==> config.mk <==
export PLATFORM = asap7
export DESIGN_NAME = baccarat_fsm
export DESIGN_NICKNAME = d
export VERILOG_FILES = /design/src/rtl/baccarat_fsm.sv
export SDC_FILE = /design/constraint.sdc
export NUM_CORES = 1
export LEC_CHECK = 0
export BUFFER_PORTS_ARGS = -buffer_cell BUFx2_ASAP7_75t_R
export CORE_ASPECT_RATIO = 0.9
export CORE_MARGIN = 1.5
export CORE_UTILIZATION = 38
export CORNER = TC
export DETAILED_ROUTE_END_ITERATION = 6
export PLACE_DENSITY = 0.66
export SYNTH_ARGS = -nofsm -noshare
export SYNTH_HDL_FRONTEND = slang
export SYNTH_SLANG_ARGS = --single-unit
==> constraint.sdc <==
# times in ps, capacitances in fF
create_clock -name slow_clock -period 210 [get_ports slow_clock]
set_input_delay 10.5 -clock slow_clock [delete_from_list [all_inputs] [get_ports slow_clock]]
set_output_delay 10.5 -clock slow_clock [all_outputs]
set_load 1 [all_outputs]
==> src/rtl/baccarat_fsm.sv <==
// Baccarat game sequencer: deals four cards, applies the third-card rules, then lights the winner.
// Define BACCARAT_FSM_DBG_EN to expose the state encoding on state_dbg.
module baccarat_fsm (
  input  logic       slow_clock,
  input  logic       resetb,
  input  logic [3:0] pscore,
  input  logic [3:0] dscore,
  input  logic [3:0] pcard3,
  output logic       load_pcard1,
  output logic       load_pcard2,
  output logic       load_pcard3,
  output logic       load_dcard1,
  output logic       load_dcard2,
  output logic       load_dcard3,
  output logic       player_win_light,
  output logic       dealer_win_light
`ifdef BACCARAT_FSM_DBG_EN
  ,
  output logic [3:0] state_dbg
`endif
);

  typedef enum logic [3:0] {
    S_P1     = 4'd0,
    S_D1     = 4'd1,
    S_P2     = 4'd2,
    S_D2     = 4'd3,
    S_EVAL1  = 4'd4,
    S_P3     = 4'd5,
    S_EVAL2  = 4'd6,
    S_D3     = 4'd7,
    S_RESULT = 4'd8
  } state_t;

  state_t     state;
  logic [3:0] pval;
  logic       natural, player_draw, dealer_draw;

  // Face cards and tens count as zero.
  assign pval        = (pcard3 >= 4'd10) ? 4'd0 : pcard3;
  assign natural     = (pscore >= 4'd8) || (dscore >= 4'd8);
  assign player_draw = (pscore <= 4'd5);

  always_comb begin
    dealer_draw = 1'b0;
    case (dscore)
      4'd0, 4'd1, 4'd2: dealer_draw = 1'b1;
      4'd3:             dealer_draw = (pval != 4'd8);
      4'd4:             dealer_draw = (pval >= 4'd2) && (pval <= 4'd7);
      4'd5:             dealer_draw = (pval >= 4'd4) && (pval <= 4'd7);
      4'd6:             dealer_draw = (pval >= 4'd6) && (pval <= 4'd7);
      default:          dealer_draw = 1'b0;
    endcase
  end

  always_ff @(posedge slow_clock or negedge resetb) begin
    if (!resetb) begin
      state <= S_P1;
    end else begin
      case (state)
        S_P1:    state <= S_D1;
        S_D1:    state <= S_P2;
        S_P2:    state <= S_D2;
        S_D2:    state <= S_EVAL1;
        S_EVAL1: begin
          if (natural)                  state <= S_RESULT;
          else if (player_draw)         state <= S_P3;
          else if (dscore <= 4'd5)      state <= S_D3;
          else                          state <= S_RESULT;
        end
        S_P3:    state <= S_EVAL2;
        S_EVAL2: state <= dealer_draw ? S_D3 : S_RESULT;
        S_D3:    state <= S_RESULT;
        default: state <= S_RESULT;
      endcase
    end
  end

  // Outputs are gated by resetb so they drop the instant reset asserts
  // and load_pcard1 rises on release without waiting for a clock.
  assign load_pcard1      = resetb && (state == S_P1);
  assign load_dcard1      = resetb && (state == S_D1);
  assign load_pcard2      = resetb && (state == S_P2);
  assign load_dcard2      = resetb && (state == S_D2);
  assign load_pcard3      = resetb && (state == S_P3);
  assign load_dcard3      = resetb && (state == S_D3);
  assign player_win_light = resetb && (state == S_RESULT) && (pscore >= dscore);
  assign dealer_win_light = resetb && (state == S_RESULT) && (dscore >= pscore);

`ifdef BACCARAT_FSM_DBG_EN
  assign state_dbg = resetb ? state : 4'd0;
`endif

endmodule
==> asap7_excerpts/config.mk <==
# Excerpt of asap7/config.mk
# The design's config.mk overrides what is set with ?=.
export DONT_USE_CELLS          = *x1p*_ASAP7* *xp*_ASAP7*
export DONT_USE_CELLS          += SDF* ICG*
export IO_PLACER_H             ?= M4
export IO_PLACER_V             ?= M5
export PLACE_DENSITY ?= 0.60
export MIN_ROUTING_LAYER       ?= M2
export MIN_CLK_ROUTING_LAYER   ?= M4
export MAX_ROUTING_LAYER       ?= M7
==> asap7_excerpts/tech.lef <==
# Excerpt of asap7/lef/asap7_tech_1x_201209.lef
LAYER M2
  TYPE ROUTING ;
  DIRECTION HORIZONTAL ;
  WIDTH 0.018 ;
  PITCH 0.045 0.036 ;
END M2
LAYER M3
  TYPE ROUTING ;
  DIRECTION VERTICAL ;
  PITCH 0.036 ;
  WIDTH 0.018 ;
END M3
LAYER M4
  TYPE ROUTING ;
  DIRECTION HORIZONTAL ;
  PITCH 0.048 ;
  WIDTH 0.024 ;
END M4
LAYER M5
  TYPE ROUTING ;
  DIRECTION VERTICAL ;
  PITCH 0.048 ;
  WIDTH 0.024 ;
END M5
LAYER M6
  TYPE ROUTING ;
  DIRECTION HORIZONTAL ;
  PITCH 0.064 ;
  WIDTH 0.032 ;
END M6
LAYER M7
  TYPE ROUTING ;
  DIRECTION VERTICAL ;
  PITCH 0.064 ;
  WIDTH 0.032 ;
  TYPE ROUTING ;
  DIRECTION VERTICAL ;
END M7
# Excerpt of asap7/lef/asap7sc7p5t_28_R_1x_220121a.lef
SITE asap7sc7p5t
  CLASS CORE ;
  SIZE 0.054 BY 0.270 ;
END asap7sc7p5t
==> asap7_excerpts/setRC.tcl <==
# Excerpt of asap7/setRC.tcl
# kohm/um and fF/um, for estimates until the routed wires are extracted.
set_layer_rc -layer M2 -resistance 4.62311E-02 -capacitance 1.84542E-01
set_layer_rc -layer M3 -resistance 3.63251E-02 -capacitance 1.53955E-01
set_layer_rc -layer M4 -resistance 2.03083E-02 -capacitance 1.89434E-01
set_layer_rc -layer M5 -resistance 1.93005E-02 -capacitance 1.71593E-01
set_layer_rc -layer M6 -resistance 1.18619E-02 -capacitance 1.76146E-01
set_layer_rc -layer M7 -resistance 1.25311E-02 -capacitance 1.47030E-01
set_wire_rc -signal -resistance 3.23151E-02 -capacitance 1.73323E-01
set_wire_rc -clock -resistance 5.13971E-02 -capacitance 1.44549E-01
==> asap7_excerpts/cells.lib <==
/* Excerpt of the cell library that the flow read, with its values unchanged. It holds, for a
   selection of cell families, the type with the most total area after synthesis of run 1. It also
   covers part of the worst setup path after layout of run 1. Some of that path's arcs have their
   delay table, with only the index points near the path's slews and loads. Where several tables fit
   an arc's edges, the slowest sets its delay; tables that set no delay on this path are left out.
   The other tables are samples, cut to their first index points. All files have the units and
   conditions of the first. Other cells, attributes and tables are omitted. */
/* asap7/lib/NLDM/asap7sc7p5t_INVBUF_RVT_TT_nldm_220122.lib.gz */
library (asap7sc7p5t_INVBUF_RVT_TT_nldm_211120) {
  delay_model : table_lookup;
  capacitive_load_unit (1,ff);
  leakage_power_unit : "1pW";
  time_unit : "1ps";
  voltage_unit : "1V";
  nom_temperature : 25;
  nom_voltage : 0.7;
  operating_conditions (PVT_0P7V_25C) {
    process : 1;
    temperature : 25;
    voltage : 0.7;
  }
  lu_table_template (delay_template_7x7_x1) {
    variable_1 : input_net_transition;
    variable_2 : total_output_net_capacitance;
  }
  cell (BUFx3_ASAP7_75t_R) {
    area : 0.08748;
    pin (Y) {
      direction : output;
      function : "A";
      max_capacitance : 92.16;
      timing () {
        related_pin : "A";
        timing_sense : positive_unate;
        timing_type : combinational;
        cell_rise (delay_template_7x7_x1) {
          index_1 ("10, 20");
          index_2 ("1.44, 2.88, 5.76");
          values ( \
            "17.108, 19.5031, 23.7218", \
            "20.3993, 22.7706, 26.961" \
          );
        }
      }
    }
    pin (A) {
      direction : input;
      capacitance : 0.62959;
    }
  }
}
/* asap7/lib/NLDM/asap7sc7p5t_OA_RVT_TT_nldm_211120.lib.gz */
library (asap7sc7p5t_OA_RVT_TT_nldm_211120) {
  lu_table_template (delay_template_7x7_x1) {
    variable_1 : input_net_transition;
    variable_2 : total_output_net_capacitance;
  }
  cell (OA211x2_ASAP7_75t_R) {
    area : 0.11664;
    pin (Y) {
      direction : output;
      function : "(A1 * B * C) + (A2 * B * C)";
      max_capacitance : 92.16;
      timing () {
        related_pin : "B";
        timing_sense : positive_unate;
        timing_type : combinational;
        when : "(A1 * !A2 * C)";
        cell_rise (delay_template_7x7_x1) {
          index_1 ("20, 40");
          index_2 ("1.44, 2.88, 5.76");
          values ( \
            "30.5514, 34.6914, 41.607", \
            "35.2752, 39.3389, 46.2939" \
          );
        }
      }
    }
    pin (A1) {
      direction : input;
      capacitance : 0.488092;
    }
    pin (A2) {
      direction : input;
      capacitance : 0.516908;
    }
    pin (B) {
      direction : input;
      capacitance : 0.393812;
    }
    pin (C) {
      direction : input;
      capacitance : 0.404454;
    }
  }
}
/* asap7/lib/NLDM/asap7sc7p5t_SEQ_RVT_TT_nldm_220123.lib */
library (asap7sc7p5t_SEQ_RVT_TT_nldm_220123) {
  lu_table_template (delay_template_7x7) {
    variable_1 : input_net_transition;
    variable_2 : total_output_net_capacitance;
  }
  power_lut_template (passive_power_template_7x1) {
    variable_1 : input_transition_time;
  }
  cell (DFFASRHQNx1_ASAP7_75t_R) {
    area : 0.37908;
    leakage_power () {
      value : 288.555;
    }
    pin (QN) {
      direction : output;
      function : "IQN";
      max_capacitance : 46.08;
      timing () {
        related_pin : "CLK";
        timing_sense : non_unate;
        timing_type : rising_edge;
        cell_rise (delay_template_7x7) {
          index_1 ("5, 10, 20");
          index_2 ("2.88, 5.76");
          values ( \
            "65.0016, 79.1087", \
            "66.7304, 80.8384", \
            "70.0939, 84.197" \
          );
        }
      }
    }
    pin (CLK) {
      direction : input;
      capacitance : 0.462899;
      internal_power () {
        when : "(!D * !RESETN * !SETN * !QN)";
        rise_power (passive_power_template_7x1) {
          index_1 ("5, 10");
          values ( \
            "0.267014, 0.264108" \
          );
        }
      }
    }
    pin (D) {
      direction : input;
      capacitance : 0.561679;
    }
    pin (RESETN) {
      direction : input;
      capacitance : 0.73979;
    }
    pin (SETN) {
      direction : input;
      capacitance : 1.07945;
    }
    ff (IQN,IQNN) {
      clear : "!SETN";
      clocked_on : "CLK";
      next_state : "!D";
      preset : "!RESETN";
    }
  }
}
/* asap7/lib/NLDM/asap7sc7p5t_SIMPLE_RVT_TT_nldm_211120.lib.gz */
library (asap7sc7p5t_SIMPLE_RVT_TT_nldm_211120) {
  lu_table_template (delay_template_7x7_x1) {
    variable_1 : input_net_transition;
    variable_2 : total_output_net_capacitance;
  }
  power_lut_template (power_template_7x7_x1) {
    variable_1 : input_transition_time;
    variable_2 : total_output_net_capacitance;
  }
  cell (AND4x1_ASAP7_75t_R) {
    area : 0.10206;
    leakage_power () {
      value : 92.1278;
    }
    pin (Y) {
      direction : output;
      function : "(A * B * C * D)";
      max_capacitance : 46.08;
      internal_power () {
        related_pin : "D";
        rise_power (power_template_7x7_x1) {
          index_1 ("5, 10");
          index_2 ("0.72, 1.44");
          values ( \
            "0.0956356, 0.0990217", \
            "0.0926141, 0.0959057" \
          );
        }
      }
    }
    pin (A) {
      direction : input;
      capacitance : 0.59462;
    }
    pin (B) {
      direction : input;
      capacitance : 0.552521;
    }
    pin (C) {
      direction : input;
      capacitance : 0.549304;
    }
    pin (D) {
      direction : input;
      capacitance : 0.567779;
    }
  }
  cell (AND5x1_ASAP7_75t_R) {
    area : 0.11664;
    pin (Y) {
      direction : output;
      function : "(A * B * C * D * E)";
      max_capacitance : 368.64;
      timing () {
        related_pin : "A";
        timing_sense : positive_unate;
        timing_type : combinational;
        cell_rise (delay_template_7x7_x1) {
          index_1 ("40, 80");
          index_2 ("5.76, 11.52");
          values ( \
            "63.8205, 87.3879", \
            "71.99, 95.6801" \
          );
        }
      }
    }
    pin (A) {
      direction : input;
      capacitance : 0.515454;
    }
    pin (B) {
      direction : input;
      capacitance : 0.467662;
    }
    pin (C) {
      direction : input;
      capacitance : 0.466734;
    }
    pin (D) {
      direction : input;
      capacitance : 0.468173;
    }
    pin (E) {
      direction : input;
      capacitance : 0.505024;
    }
  }
  cell (NOR2x1_ASAP7_75t_R) {
    area : 0.08748;
    leakage_power () {
      value : 82.0628;
    }
    pin (Y) {
      direction : output;
      function : "(!A * !B)";
      max_capacitance : 46.08;
    }
    pin (A) {
      direction : input;
      capacitance : 1.00136;
    }
    pin (B) {
      direction : input;
      capacitance : 1.01718;
    }
  }
  cell (OR3x1_ASAP7_75t_R) {
    area : 0.08748;
    leakage_power () {
      value : 98.7865;
    }
    pin (Y) {
      direction : output;
      function : "(A) + (B) + (C)";
      max_capacitance : 46.08;
    }
    pin (A) {
      direction : input;
      capacitance : 0.591509;
    }
    pin (B) {
      direction : input;
      capacitance : 0.553062;
    }
    pin (C) {
      direction : input;
      capacitance : 0.553348;
    }
  }
}
### After elaboration in Yosys (flattened, before gate mapping)

Cells that the tools add are included.

| word-level totals | value |
|---|---|
| word-level logic and storage cells | 50 |
| output and inout bits | 8 |
| bits of input ports | 14 |
| register bits | 4 |

| operators by class | value |
|---|---|
| reduce and logical (&&, ||, !) cells | 16 |
| eq/ne operators | 15 |
| muxes and demuxes | 7 |
| order comparisons | 11 |

Operator list:

| operator | number |
|---|---|
| 4-bit by 3-bit equality test with 1-bit output (second input constant) | 7 |
| 4-bit one-hot mux with 7 select lines | 1 |
| 4-bit two-way mux | 5 |
| 4-bit by 2-bit equality test with 1-bit output (second input constant) | 4 |
| 4-bit greater-or-equal comparator (second input constant) | 3 |
| 4-bit by 3-bit <= comparator with 1-bit output (second input constant) | 3 |
| 1-bit logical AND | 12 |
| 4-bit by 1-bit equality test with 1-bit output (second input constant) | 2 |
| 4-bit by 3-bit greater-or-equal comparator with 1-bit output (second input constant) | 2 |
| 4-bit greater-or-equal comparator | 2 |
| 4-bit logical NOT | 2 |
| 1-bit one-hot mux with 5 select lines | 1 |
| 4-bit equality test (second input constant) | 1 |
| 4-bit by 2-bit greater-or-equal comparator with 1-bit output (second input constant) | 1 |
| 4-bit inequality test (second input constant) | 1 |
| 3-bit OR reduction | 1 |
| 1-bit logical OR | 1 |

### Longest topological paths before layout

Gate-level depths: netlist of run 1.

| logic depth | value |
|---|---|
| depth in word-level cells | 7 |
| mapped depth | 6 |
| depth with buffers taken out | 5 |

### Worst setup path after synthesis of run 1

Ideal clock, no wire load.

| path | value |
|---|---|
| path type | reg-to-reg |
| from | register state[2] |
| to | register state[1] |
| data required time | 189.5 ps |
| buffers on the path | 1 |
| setup slack | -11.9 ps |
| data arrival time | 201.4 ps |
| clock period less this slack | 221.9 ps |
| library setup time | 20.5 ps |
| stages on the path, launching flop included | 7 |
| path through | DFFASRHQNx1 > BUFx4f > INVx2 > AND2x2 > AND3x1 > AND4x1 > AO221x2 |

| on the way | value |
|---|---|
| longest elaborated chain between the ends | 2 |
| elaborated cells on any way between the ends | 8 |
| those cells by class | 6 x eq/ne; 1 x mux; 1 x reduce/logical |

RTL lines:

| what | line | source |
|---|---|---|
| start: declaration | 35 | `state_t state;` |
| start signal: assignment | 72 | `S_EVAL2: state <= dealer_draw ? S_D3 : S_RESULT;` |
| 4-bit by 3-bit equality test with 1-bit output, or another cell as far along | 60 | `case (state)` |
| 4-bit one-hot mux with 7 select lines * | 60 |  |

Mark *: on every way between the ends. The rest lies on a longest branch, timed or not.

### Worst setup path after layout of run 1

| path | value |
|---|---|
| from | register state[0] |
| to | output player_win_light |

| on the way | value |
|---|---|
| longest elaborated chain between the ends | 3 |

RTL lines:

| what | line | source |
|---|---|---|
| 4-bit equality test | 87 | `assign player_win_light = resetb && (state == S_RESULT) && (pscore >= dscore);` |
| 1-bit logical AND (2 in a row) | 87 |  |
| end: declaration | 15 | `output logic player_win_light,` |

No other way between the ends.

### Cells and area after synthesis of run 1, for the excerpt's cell types

Cells by type:

| library cell | number | total area (µm²) |
|---|---|---|
| DFFASRHQNx1 | 4 | 1.516 |
| AND4x1 | 7 | 0.714 |
| NOR2x1 | 6 | 0.525 |
| OR3x1 | 5 | 0.437 |
| AND5x1 | 2 | 0.233 |
| OA211x2 | 1 | 0.117 |
| types not in the excerpt (22) | 44 | 4.170 |
| all cells | 69 | 7.713 |

### Cell delays on the worst setup path of the routed design of run 1

Extracted parasitics: loads include the wires, and delays are computed at the effective capacitance, not at the whole load.

| launch | value |
|---|---|
| path type | reg-to-output |
| launch clock arrival | 34.4 ps |

Arc by arc:

| library cell | timing arc | transitions | wire delay to the input (ps) | input slew (ps) | load capacitance (fF) | cell delay (ps) | output arrival (ps) |
|---|---|---|---|---|---|---|---|
| DFFASRHQNx1 | CLK->QN | rise->rise | 0.0 | 9.4 | 4.89 | 75.8 | 110.2 |
| AND5x1 | A->Y | rise->rise | 0.8 | 59.0 | 2.00 | 52.2 | 163.2 |
| OA211x2 | B->Y | rise->rise | 0.2 | 27.7 | 0.72 | 30.3 | 193.7 |
| BUFx3 | A->Y | rise->rise | 0.1 | 11.4 | 1.18 | 17.1 | 210.9 |

| at the end point | value |
|---|---|
| data arrival time | 211.1 ps |
| data required time | 199.5 ps |
| setup slack | -11.6 ps |

==> flow_metrics.py, run 1 <==
metrics = {
    "sta": {
        "grt_setup_unrepaired": "yes",
        "setup_violations": 7,
        "tightest_slew_ps": 58.99,
        "slew_headroom": 0.8156,
        "period_needed_ps": 221.6,
        "fin_ws_ps": -11.55,
        "hold_slack_ps": 12.14,
        "hold_violations": 0,
        "fmax_mhz": 4514,
        "finalCritPeriodShare": 1.055,
        "skew_ps": 1.620,
        "drv_slew": 0,
    },
    "global_routing": {
        "grt_pass1_wl_um": 331,
        "overflow": 0,
        "grt_max_degree": 9,
        "first_global_vias": 798,
        "grt_usage": 0.04564,
    },
    "cts": {
        "cts_max_path_buffers": 2,
        "htreeDepth": 1,
        "cts_tree": "built",
        "clock_latency_ps": 35,
        "cts_num_sinks": 4,
        "cts_buffers": 3,
        "cts.reportedPaths.clkPinSlew_ps": 10,
        "cts-root-buf": "BUFx2",
    },
    "placed_design": {
        "place_congestion": 0.4957,
        "dp_slack_ps": 3.856,
        "hpwl_um": 157.7,
        "port_buffers": 21,
    },
    "detailed_routing": {
        "num_vias": 815,
        "vias_per_cell": 5.821,
        "detail_route.iter0.violations": 10,
        "drcViolationCount": 0,
        "dr.pass1.iters": 4,
        "final_antenna_net_count": 0,
        "routedWlPerCell_um": 1.514,
        "wl_um": 212,
    },
    "worst_hold_path": {
        "min_path_type": "input port to asynchronous set/reset pin",
    },
    "logic_synthesis": {
        "synth_top_area_share": 0.1966,
        "synth_largest_area_cell": "DFFASRHQNx1",
        "synthArstFlopShare": 1.000,
        "yosysSeqAreaShare": 0.1966,
        "yosys.cell_count.top_type": "INVx1",
        "yosys_warnings": 1,
        "synth.avg_cell_area_sq_um": 0.1118,
        "syn_inst": 69,
        "ys_ff_latch": 4,
        "netlist_area_sq_um": 7.713,
        "synthTopCellsByArea": "DFFASRHQNx1 20%, AND4x1 9.3%, NOR2x1 6.8%, AND2x2 5.7%, OR3x1 5.7%",
        "synth_cell_type_count": 28,
        "synth_commonest_cells": "8 x INVx1, 7 x AND4x1, 6 x NOR2x1",
        "synth-main-ff-cell": "DFFASRHQNx1",
    },
    "floorplanning": {
        "io_pins": 22,
        "die_area_sq_um": 56.35,
        "core_area_sq_um": 19.03,
        "fp-row-count": 15,
        "die_h_um": 7.273,
        "start_util": 0.4054,
        "fp.dieW_um": 7.748,
    },
    "final_layout": {
        "max_flop_register": "state",
        "top_regs": "state x4",
        "largest_reg_flops": 4,
        "fillers": 122,
        "nets": 126,
        "multi_input_area_sq_um": 5.584,
        "seqCellArea_sq_um": 1.516,
        "synthToLayoutAreaGrowth_pct": 57.84,
        "antennaDiodeCount": 0,
        "drive_gt1_frac": 0.5818,
    },
    "run_status": {
        "violations": "negative setup slack",
        "outcome": "finished with violations",
    },
    "worst_setup_path": {
        "path_class": "flip-flop to output port",
        "cp_max_fo": 6,
        "worstPathArrival_ps": 211,
        "cp.required_ps": 200,
        "cp-end-kind": "output port",
        "critPathLaunchType": "flip-flop",
    },
    "pwr": {
        "p_leak_nw": 11.68,
        "total_power_mw": 0.07750,
        "ir_drop_mv": 2.253,
        "power_density_nw_per_um2": 6366,
    },
    "run": {
        "cap_violations": 0,
    },
}
-- power by group --
part	total (mW)	internal, mW	leakage [nW]	switching [mW]
clock network	0.0238	0.0144	0.205	0.00947
registers	0.0173	0.0161	0.637	0.00113
logic	0.0364	0.0199	10.8	0.0165
-- path summary, 6_finish.rpt --
check / end / slack, ps / startpoint / cells after the start
min reg2reg: state[3] / 79 / state[3] / 2
max: player_win_light / -12 / state[0] / 3
min in group slow_clock: state[1] / 21 / pscore[3] / 3
max reg2reg: state[1] / -1 / state[2] / 6
max in group asynchronous: state[2] / 178 / resetb / 3
min: state[1] / 12 / resetb / 3
-- cells by family after synthesis --
family / Yosys count / share of synthesized area
simple gates: 34 / 0.4216
xor+xnor: 2 / 0.04159
other cells: 1 / 0.005671
compound gates: 13 / 0.2231
buf+inv: 15 / 0.1115
flops: 4 / 0.1966
-- stage by stage --
| stage | instance area, sq um | instances | setup TNS [ps] | util |
|---|---|---|---|---|
| 2_1_floorplan | 7.946 | 72 | -4.107 | - |
| 3_5_place_dp | 10.51 | 125 | 0 | 0.5525 |
| 3_3_place_gp | 10.51 | 125 | 0 | 0.5525 |
| 6_report | 12.17 | 140 | -45.47 | 0.6398 |
| 5_1_grt | 12.17 | 140 | -91.70 | 0.6398 |
| 4_1_cts | 11.80 | 138 | -55.97 | 0.6199 |
-- layout by cell type, fill, tap and decap left out, types with 2 or more instances in the layout --
master,netlist,final
AND2x2,5,3
AND2x4,0,2
AND3x1,4,3
AND4x1,7,7
AND5x1,2,2
AO21x1,3,3
BUFx2,3,19
BUFx3,0,21
DFFASRHQNx1,4,4
INVx1,8,8
INVx2,3,2
NOR2x1,6,5
OA21x2,2,2
OR3x1,5,5
TIEHIx1,1,4
XOR2x2,2,2
-- timing repair --
| action | in CTS | in global routing |
|---|---|---|
| hold buffers | 2 | 0 |
| cloned | 0 | 0 |
| pin swaps | 7 | 4 |
| setup endpoints to repair | 7 | 10 |
| setup buffers | 8 | 3 |
| resized for setup | 10 | 3 |
| hold endpoints to repair | 4 | 0 |
-- critical path, stage by stage, from the launching register on --
cell and delay (ps):
DFFASRHQNx1 76, AND5x1 52, OA211x2 30, BUFx3 17
-- per-layer routing --
metal  global-route usage  up-vias  wire length, um
M1                      -      329                -
M2                0.08393      415               66
M3                0.09080       50              102
M4                0.02155       19               25
M5                0.02793        2               17
M6                      0        0                0
M7                      0        -                0
-- cell type report --
| class | instances | area share |
|---|---|---|
| Sequential cell | 4 | 0.1246 |
| Multi-Input combinational cell | 49 | 0.4587 |
| Clock buffer | 3 | 0.01796 |
| Tie cell | 4 | 0.01437 |
| Timing Repair Buffer | 39 | 0.2683 |
| Tap cell | 30 | 0.07186 |
| Inverter | 11 | 0.04431 |
Power figures use the tool's default switching activity.
==> run 2, diff against run 1 <==
--- a/config.mk
+++ b/config.mk
@@ -6,11 +6,14 @@
 export NUM_CORES = 1
 export LEC_CHECK = 0
 export BUFFER_PORTS_ARGS = -buffer_cell BUFx2_ASAP7_75t_R
+export CAP_MARGIN = 20
 export CORE_ASPECT_RATIO = 0.9
 export CORE_MARGIN = 1.5
 export CORE_UTILIZATION = 38
 export CORNER = TC
 export DETAILED_ROUTE_END_ITERATION = 6
+export GPL_TIMING_DRIVEN = 0
+export MAX_ROUTING_LAYER = M5
 export PLACE_DENSITY = 0.66
 export SYNTH_ARGS = -nofsm -noshare
 export SYNTH_HDL_FRONTEND = slang
==> run 2 against run 1 <==
  * The flow still finishes with violations (negative setup slack)
  * Routed wire length down 7.5%
  * Count of clock-buffer cells in the layout unchanged
  * Total power up 2.5%
  * Critical endpoint unchanged
==> flow_metrics.py, run 2 (same netlist as run 1, synthesis figures left out) <==
metrics = {
    "run_status": {
        "outcome": "finished with violations",
        "violations": "negative setup slack",
    },
    "worst_setup_path": {
        "cp-end-kind": "output port",
        "worstPathArrival_ps": 205,
        "path_class": "flip-flop to output port",
        "regToRegSetupSlack_ps": -2,
        "cp.required_ps": 200,
        "cp_max_fo": 6,
        "critPathLaunchType": "flip-flop",
    },
    "final_layout": {
        "antennaDiodeCount": 0,
        "drive_gt1_frac": 0.6038,
        "mostFrequentLayoutCell": "BUFx2",
        "final_cell_mix": "21 x BUFx2, 10 x BUFx3, 7 x BUFx6f, 7 x AND4x1",
        "top_regs": "state x4",
        "largest_reg_flops": 4,
        "final_cells": 136,
        "max_flop_register": "state",
        "finalCoreUtilization": 0.6513,
        "design_area_sq_um": 12.39,
        "nets": 122,
        "synthToLayoutAreaGrowth_pct": 60.68,
    },
    "worst_hold_path": {
        "min_path_type": "input port to asynchronous set/reset pin",
    },
    "sta": {
        "fin_tns_setup_ps": -10.40,
        "finalCritPeriodShare": 1.026,
        "setup_violations": 6,
        "period_needed_ps": 215.5,
        "fmax_mhz": 4641,
        "grt_setup_unrepaired": "yes",
        "skew_ps": 1.199,
        "hold_slack_ps": 14.26,
        "slew_headroom": 0.8813,
        "fin_ws_ps": -5.488,
        "tightest_slew_ps": 38.00,
        "drv_slew": 0,
        "hold_violations": 0,
    },
    "floorplanning": {
        "die_area_sq_um": 56.35,
        "fp-row-count": 15,
        "core_area_sq_um": 19.03,
        "die_h_um": 7.273,
        "fp.dieW_um": 7.748,
        "start_util": 0.4054,
        "io_pins": 22,
    },
    "detailed_routing": {
        "routedWlPerCell_um": 1.441,
        "detail_route.iter0.violations": 20,
        "drcViolationCount": 0,
        "dr.pass1.iters": 4,
        "final_antenna_net_count": 0,
        "wl_um": 196,
        "vias_per_cell": 5.640,
        "num_vias": 767,
    },
    "cts": {
        "cts_buffers": 3,
        "clock_latency_ps": 34,
        "cts_tree": "built",
        "cts-root-buf": "BUFx2",
        "htreeDepth": 1,
        "cts_max_path_buffers": 2,
        "cts.reportedPaths.clkPinSlew_ps": 9,
        "cts_num_sinks": 4,
    },
    "placed_design": {
        "place_congestion": 0.5411,
        "dp_slack_ps": -11.68,
        "hpwl_um": 143.1,
        "placed_cell_area_sq_um": 10.35,
        "dp.cells": 123,
        "port_buffers": 21,
    },
    "pwr": {
        "total_power_mw": 0.07947,
        "power_density_nw_per_um2": 6412,
        "ir_drop_mv": 2.304,
        "p_leak_nw": 11.90,
    },
    "run": {
        "cap_violations": 0,
    },
    "global_routing": {
        "overflow": 0,
        "grt_pass1_wl_um": 328,
        "first_global_vias": 785,
        "grt_usage": 0.05832,
        "grt_max_degree": 9,
    },
}
## run 2: changes by cell type in the layout (fill, tap and decap cells not counted)
cell / change
INVx1: -3
INVx2: +3
BUFx4f: -1
AND5x1: -1
AND2x2: -1
BUFx3: -11
AND2x4: +1
AND5x2: +1
BUFx2: +2
BUFx6f: +6
## run 2: path summary, 6_finish.rpt
kind                            from                to  depth (start not counted)
max                         state[0]  player_win_light                          4
max in group asynchronous     resetb          state[1]                          3
min in group slow_clock    pscore[3]          state[1]                          3
min reg2reg                 state[3]          state[3]                          2
min                           resetb          state[0]                          3
max reg2reg                 state[2]          state[1]                          6
## run 2: routing by layer
metal / track usage / vias up / wire (um)
M1: - / 321 / -
M6: - / 0 / 0
M3: 0.08329 / 42 / 87
M2: 0.09778 / 388 / 81
M7: - / - / 0
M5: 0.02560 / 0 / 14
M4: 0.01263 / 16 / 13
## run 2: timing repair
item | CTS | global route
pin swaps | 5 | 3
setup buffers | 8 | 1
gates resized for setup | 18 | 5
hold endpoints to repair | 4 | 0
endpoints found under the setup margin | 6 | 9
hold buffers | 2 | 0
## run 2: layout make-up
| type | instances | area [sq um] |
|---|---|---|
| flip-flops and latches | 4 | 1.516 |
| repair buffers | 32 | 2.770 |
| inverters | 11 | 0.5832 |
| plain buffers | 3 | 0.4374 |
| well taps | 30 | 0.8748 |
| tie cells | 4 | 0.1750 |
| clock buffers | 3 | 0.2187 |
| fillers | 126 | 6.634 |
| multi-input cells | 49 | 5.817 |
## run 2: where the power goes
part / switching [mW] / internal, mW
combinational: 0.0178 / 0.0222
sequential: 0.000646 / 0.0162
clock: 0.00839 / 0.0143
## run 2: critical path: stages (launching register included)
cell         delay (ps)
DFFASRHQNx1          58
BUFx6f               25
AND5x2               32
OA211x2              35
BUFx3                19
==> run 3, diff against run 2 <==
--- a/config.mk
+++ b/config.mk
@@ -11,6 +11,7 @@
 export CORE_MARGIN = 1.5
 export CORE_UTILIZATION = 38
 export CORNER = TC
+export CTS_BUF_LIST = BUFx4_ASAP7_75t_R BUFx8_ASAP7_75t_R
 export DETAILED_ROUTE_END_ITERATION = 6
 export GPL_TIMING_DRIVEN = 0
 export MAX_ROUTING_LAYER = M5
==> run 3 against run 2 <==
  * The run still ends with negative setup slack unresolved
  * Final area rose by 2.2%
  * Clock power rose by 52%
  * Cell count did not move
  * Clock skew fell by 0.071 ps
  * Hold slack got worse by 11 ps
  * Utilization rose by 1.5 points
  * Count of clock-buffer cells in the layout did not move
  * Sequential power barely moved
  * First-iteration DRC count fell by 25%
  * Die area did not move
  * Sequential share of layout area fell by 0.27 points
  * Largest power group unchanged
==> flow_metrics.py, run 3 (same netlist as run 1, synthesis figures left out) <==
metrics = {
    "global_routing": {
        "overflow": 0,
        "grt_usage": 0.06001,
        "grt_max_degree": 9,
        "grt_pass1_wl_um": 333,
        "first_global_vias": 798,
    },
    "worst_setup_path": {
        "crit-reg2reg-launch": "state[3]",
        "critPathLaunchType": "flip-flop",
        "cp-end-kind": "output port",
        "regToRegSetupSlack_ps": -9,
        "rr_endpoint": "state[1]",
        "ff2ff_path_depth": 6,
        "cp_max_fo": 7,
        "path_class": "flip-flop to output port",
        "worstPathArrival_ps": 219,
        "cp.required_ps": 200,
    },
    "pwr": {
        "p_int_mw": 0.06435,
        "switching_share": 0.3008,
        "combPwrFrac": 0.446,
        "ir_drop_mv": 2.787,
        "p_clk_frac": 0.373,
        "seqPwrFrac": 0.181,
        "power.switching_mw": 0.02769,
        "power_density_nw_per_um2": 7265,
        "p_leak_nw": 12.56,
    },
    "final_layout": {
        "largest_reg_flops": 4,
        "drive_gt1_frac": 0.6038,
        "nets": 122,
        "antennaDiodeCount": 0,
        "max_flop_register": "state",
        "mostFrequentLayoutCell": "BUFx2",
        "final_cell_mix": "15 x BUFx2, 12 x BUFx3, 7 x AND4x1, 6 x BUFx6f",
        "synthToLayoutAreaGrowth_pct": 64.27,
        "top_regs": "state x4",
        "finalCoreUtilization": 0.6659,
    },
    "sta": {
        "finalCritPeriodShare": 1.094,
        "setup_violations": 9,
        "skew_ps": 1.129,
        "fin_ws_ps": -19.66,
        "period_needed_ps": 229.7,
        "fmax_mhz": 4354,
        "grt_setup_unrepaired": "yes",
        "drv_slew": 0,
        "hold_violations": 0,
        "tightest_slew_ps": 34.89,
        "fin_tns_setup_ps": -86.65,
        "slew_headroom": 0.8910,
    },
    "cts": {
        "cts_tree": "built",
        "cts_max_path_buffers": 2,
        "cts.reportedPaths.clkPinSlew_ps": 10,
        "cts-root-buf": "BUFx4",
        "cts_buffers": 3,
        "cts_num_sinks": 4,
        "htreeDepth": 1,
        "clock_latency_ps": 44,
    },
    "detailed_routing": {
        "route.m4.wl_um": 12,
        "routedWlPerCell_um": 1.522,
        "drt-m2-wl_um": 79,
        "detail_route.iter0.violations": 15,
        "num_vias": 776,
        "dr.pass1.iters": 2,
        "dr_wl_m3_um": 103,
        "drcViolationCount": 0,
        "vias_per_cell": 5.706,
        "wl_um": 207,
        "final_antenna_net_count": 0,
        "routed.top_layer": "M5",
    },
    "floorplanning": {
        "fp.dieW_um": 7.748,
        "die_h_um": 7.273,
        "io_pins": 22,
        "start_util": 0.4054,
        "die_area_sq_um": 56.35,
        "fp-row-count": 15,
        "core_area_sq_um": 19.03,
    },
    "placed_design": {
        "dp_slack_ps": -11.68,
        "place_congestion": 0.5411,
        "port_buffers": 21,
        "hpwl_um": 143.1,
    },
    "run_status": {
        "violations": "negative setup slack",
        "outcome": "finished with violations",
    },
    "run": {
        "cap_violations": 0,
    },
    "worst_hold_path": {
        "min_path_type": "input port to asynchronous set/reset pin",
    },
}
-- run 3: what timing repair did --
action	in CTS	in global routing
endpoints found under the hold margin	4	0
pin swaps	6	2
setup endpoints to repair	7	10
hold buffers	2	0
setup buffers	7	0
gates resized for setup	22	7
cloned	1	0
-- run 3: area by class of cell --
type	count	area, sq um
flip-flops and latches	4	1.516
plain buffers	4	0.5832
clock buffers	3	0.3062
tie cells	4	0.1750
inverters	11	0.5978
repair buffers	31	2.799
well taps	30	0.8748
fillers	122	6.357
multi-input cells	49	5.817
-- run 3: metrics by stage --
step	hold slack (ps)	area, sq um	std cells	power, mW
4_1_cts	3.746	12.36	136	0.08955
6_report	3.359	12.67	136	0.09205
3_3_place_gp	10.92	10.35	123	0.04774
2_1_floorplan	-10.66	7.946	72	0.03723
5_1_grt	5.004	12.67	136	0.09509
3_5_place_dp	10.90	10.35	123	0.04797
-- run 3: critical path: stages, from the launching register on --
cell and delay (ps):
DFFASRHQNx1 60, BUFx6f 26, AND5x2 32, OA211x2 36
BUFx3 19
-- run 3: power by group through the flow --
stage	Combinational [mW]	Sequential [mW]	Clock [mW]
CTS	0.0393	0.0165	0.0337
finish	0.0411	0.0166	0.0344
detailed placement	0.0314	0.0166	0
floorplan	0.0206	0.0166	0
global placement	0.0311	0.0166	0
global route	0.0427	0.0167	0.0357
-- run 3: per-layer routing --
metal / vias up / GRT usage
M6: 0 / -
M1: 321 / -
M4: 13 / 0.01263
M2: 401 / 0.09511
M5: 0 / 0.02405
M3: 41 / 0.09254
M7: - / -
-- run 3: worst max path at each step --
stage                         from                to  slack [ps]  cells after the start
after global routing      state[0]  player_win_light         -24                      4
final                     state[0]  player_win_light         -20                      4
after global placement    state[2]          state[1]         -11                      6
after floorplan           state[2]          state[1]          -4                      6
after detailed placement  state[2]          state[1]         -12                      6
after CTS                 state[0]  player_win_light         -17                      4
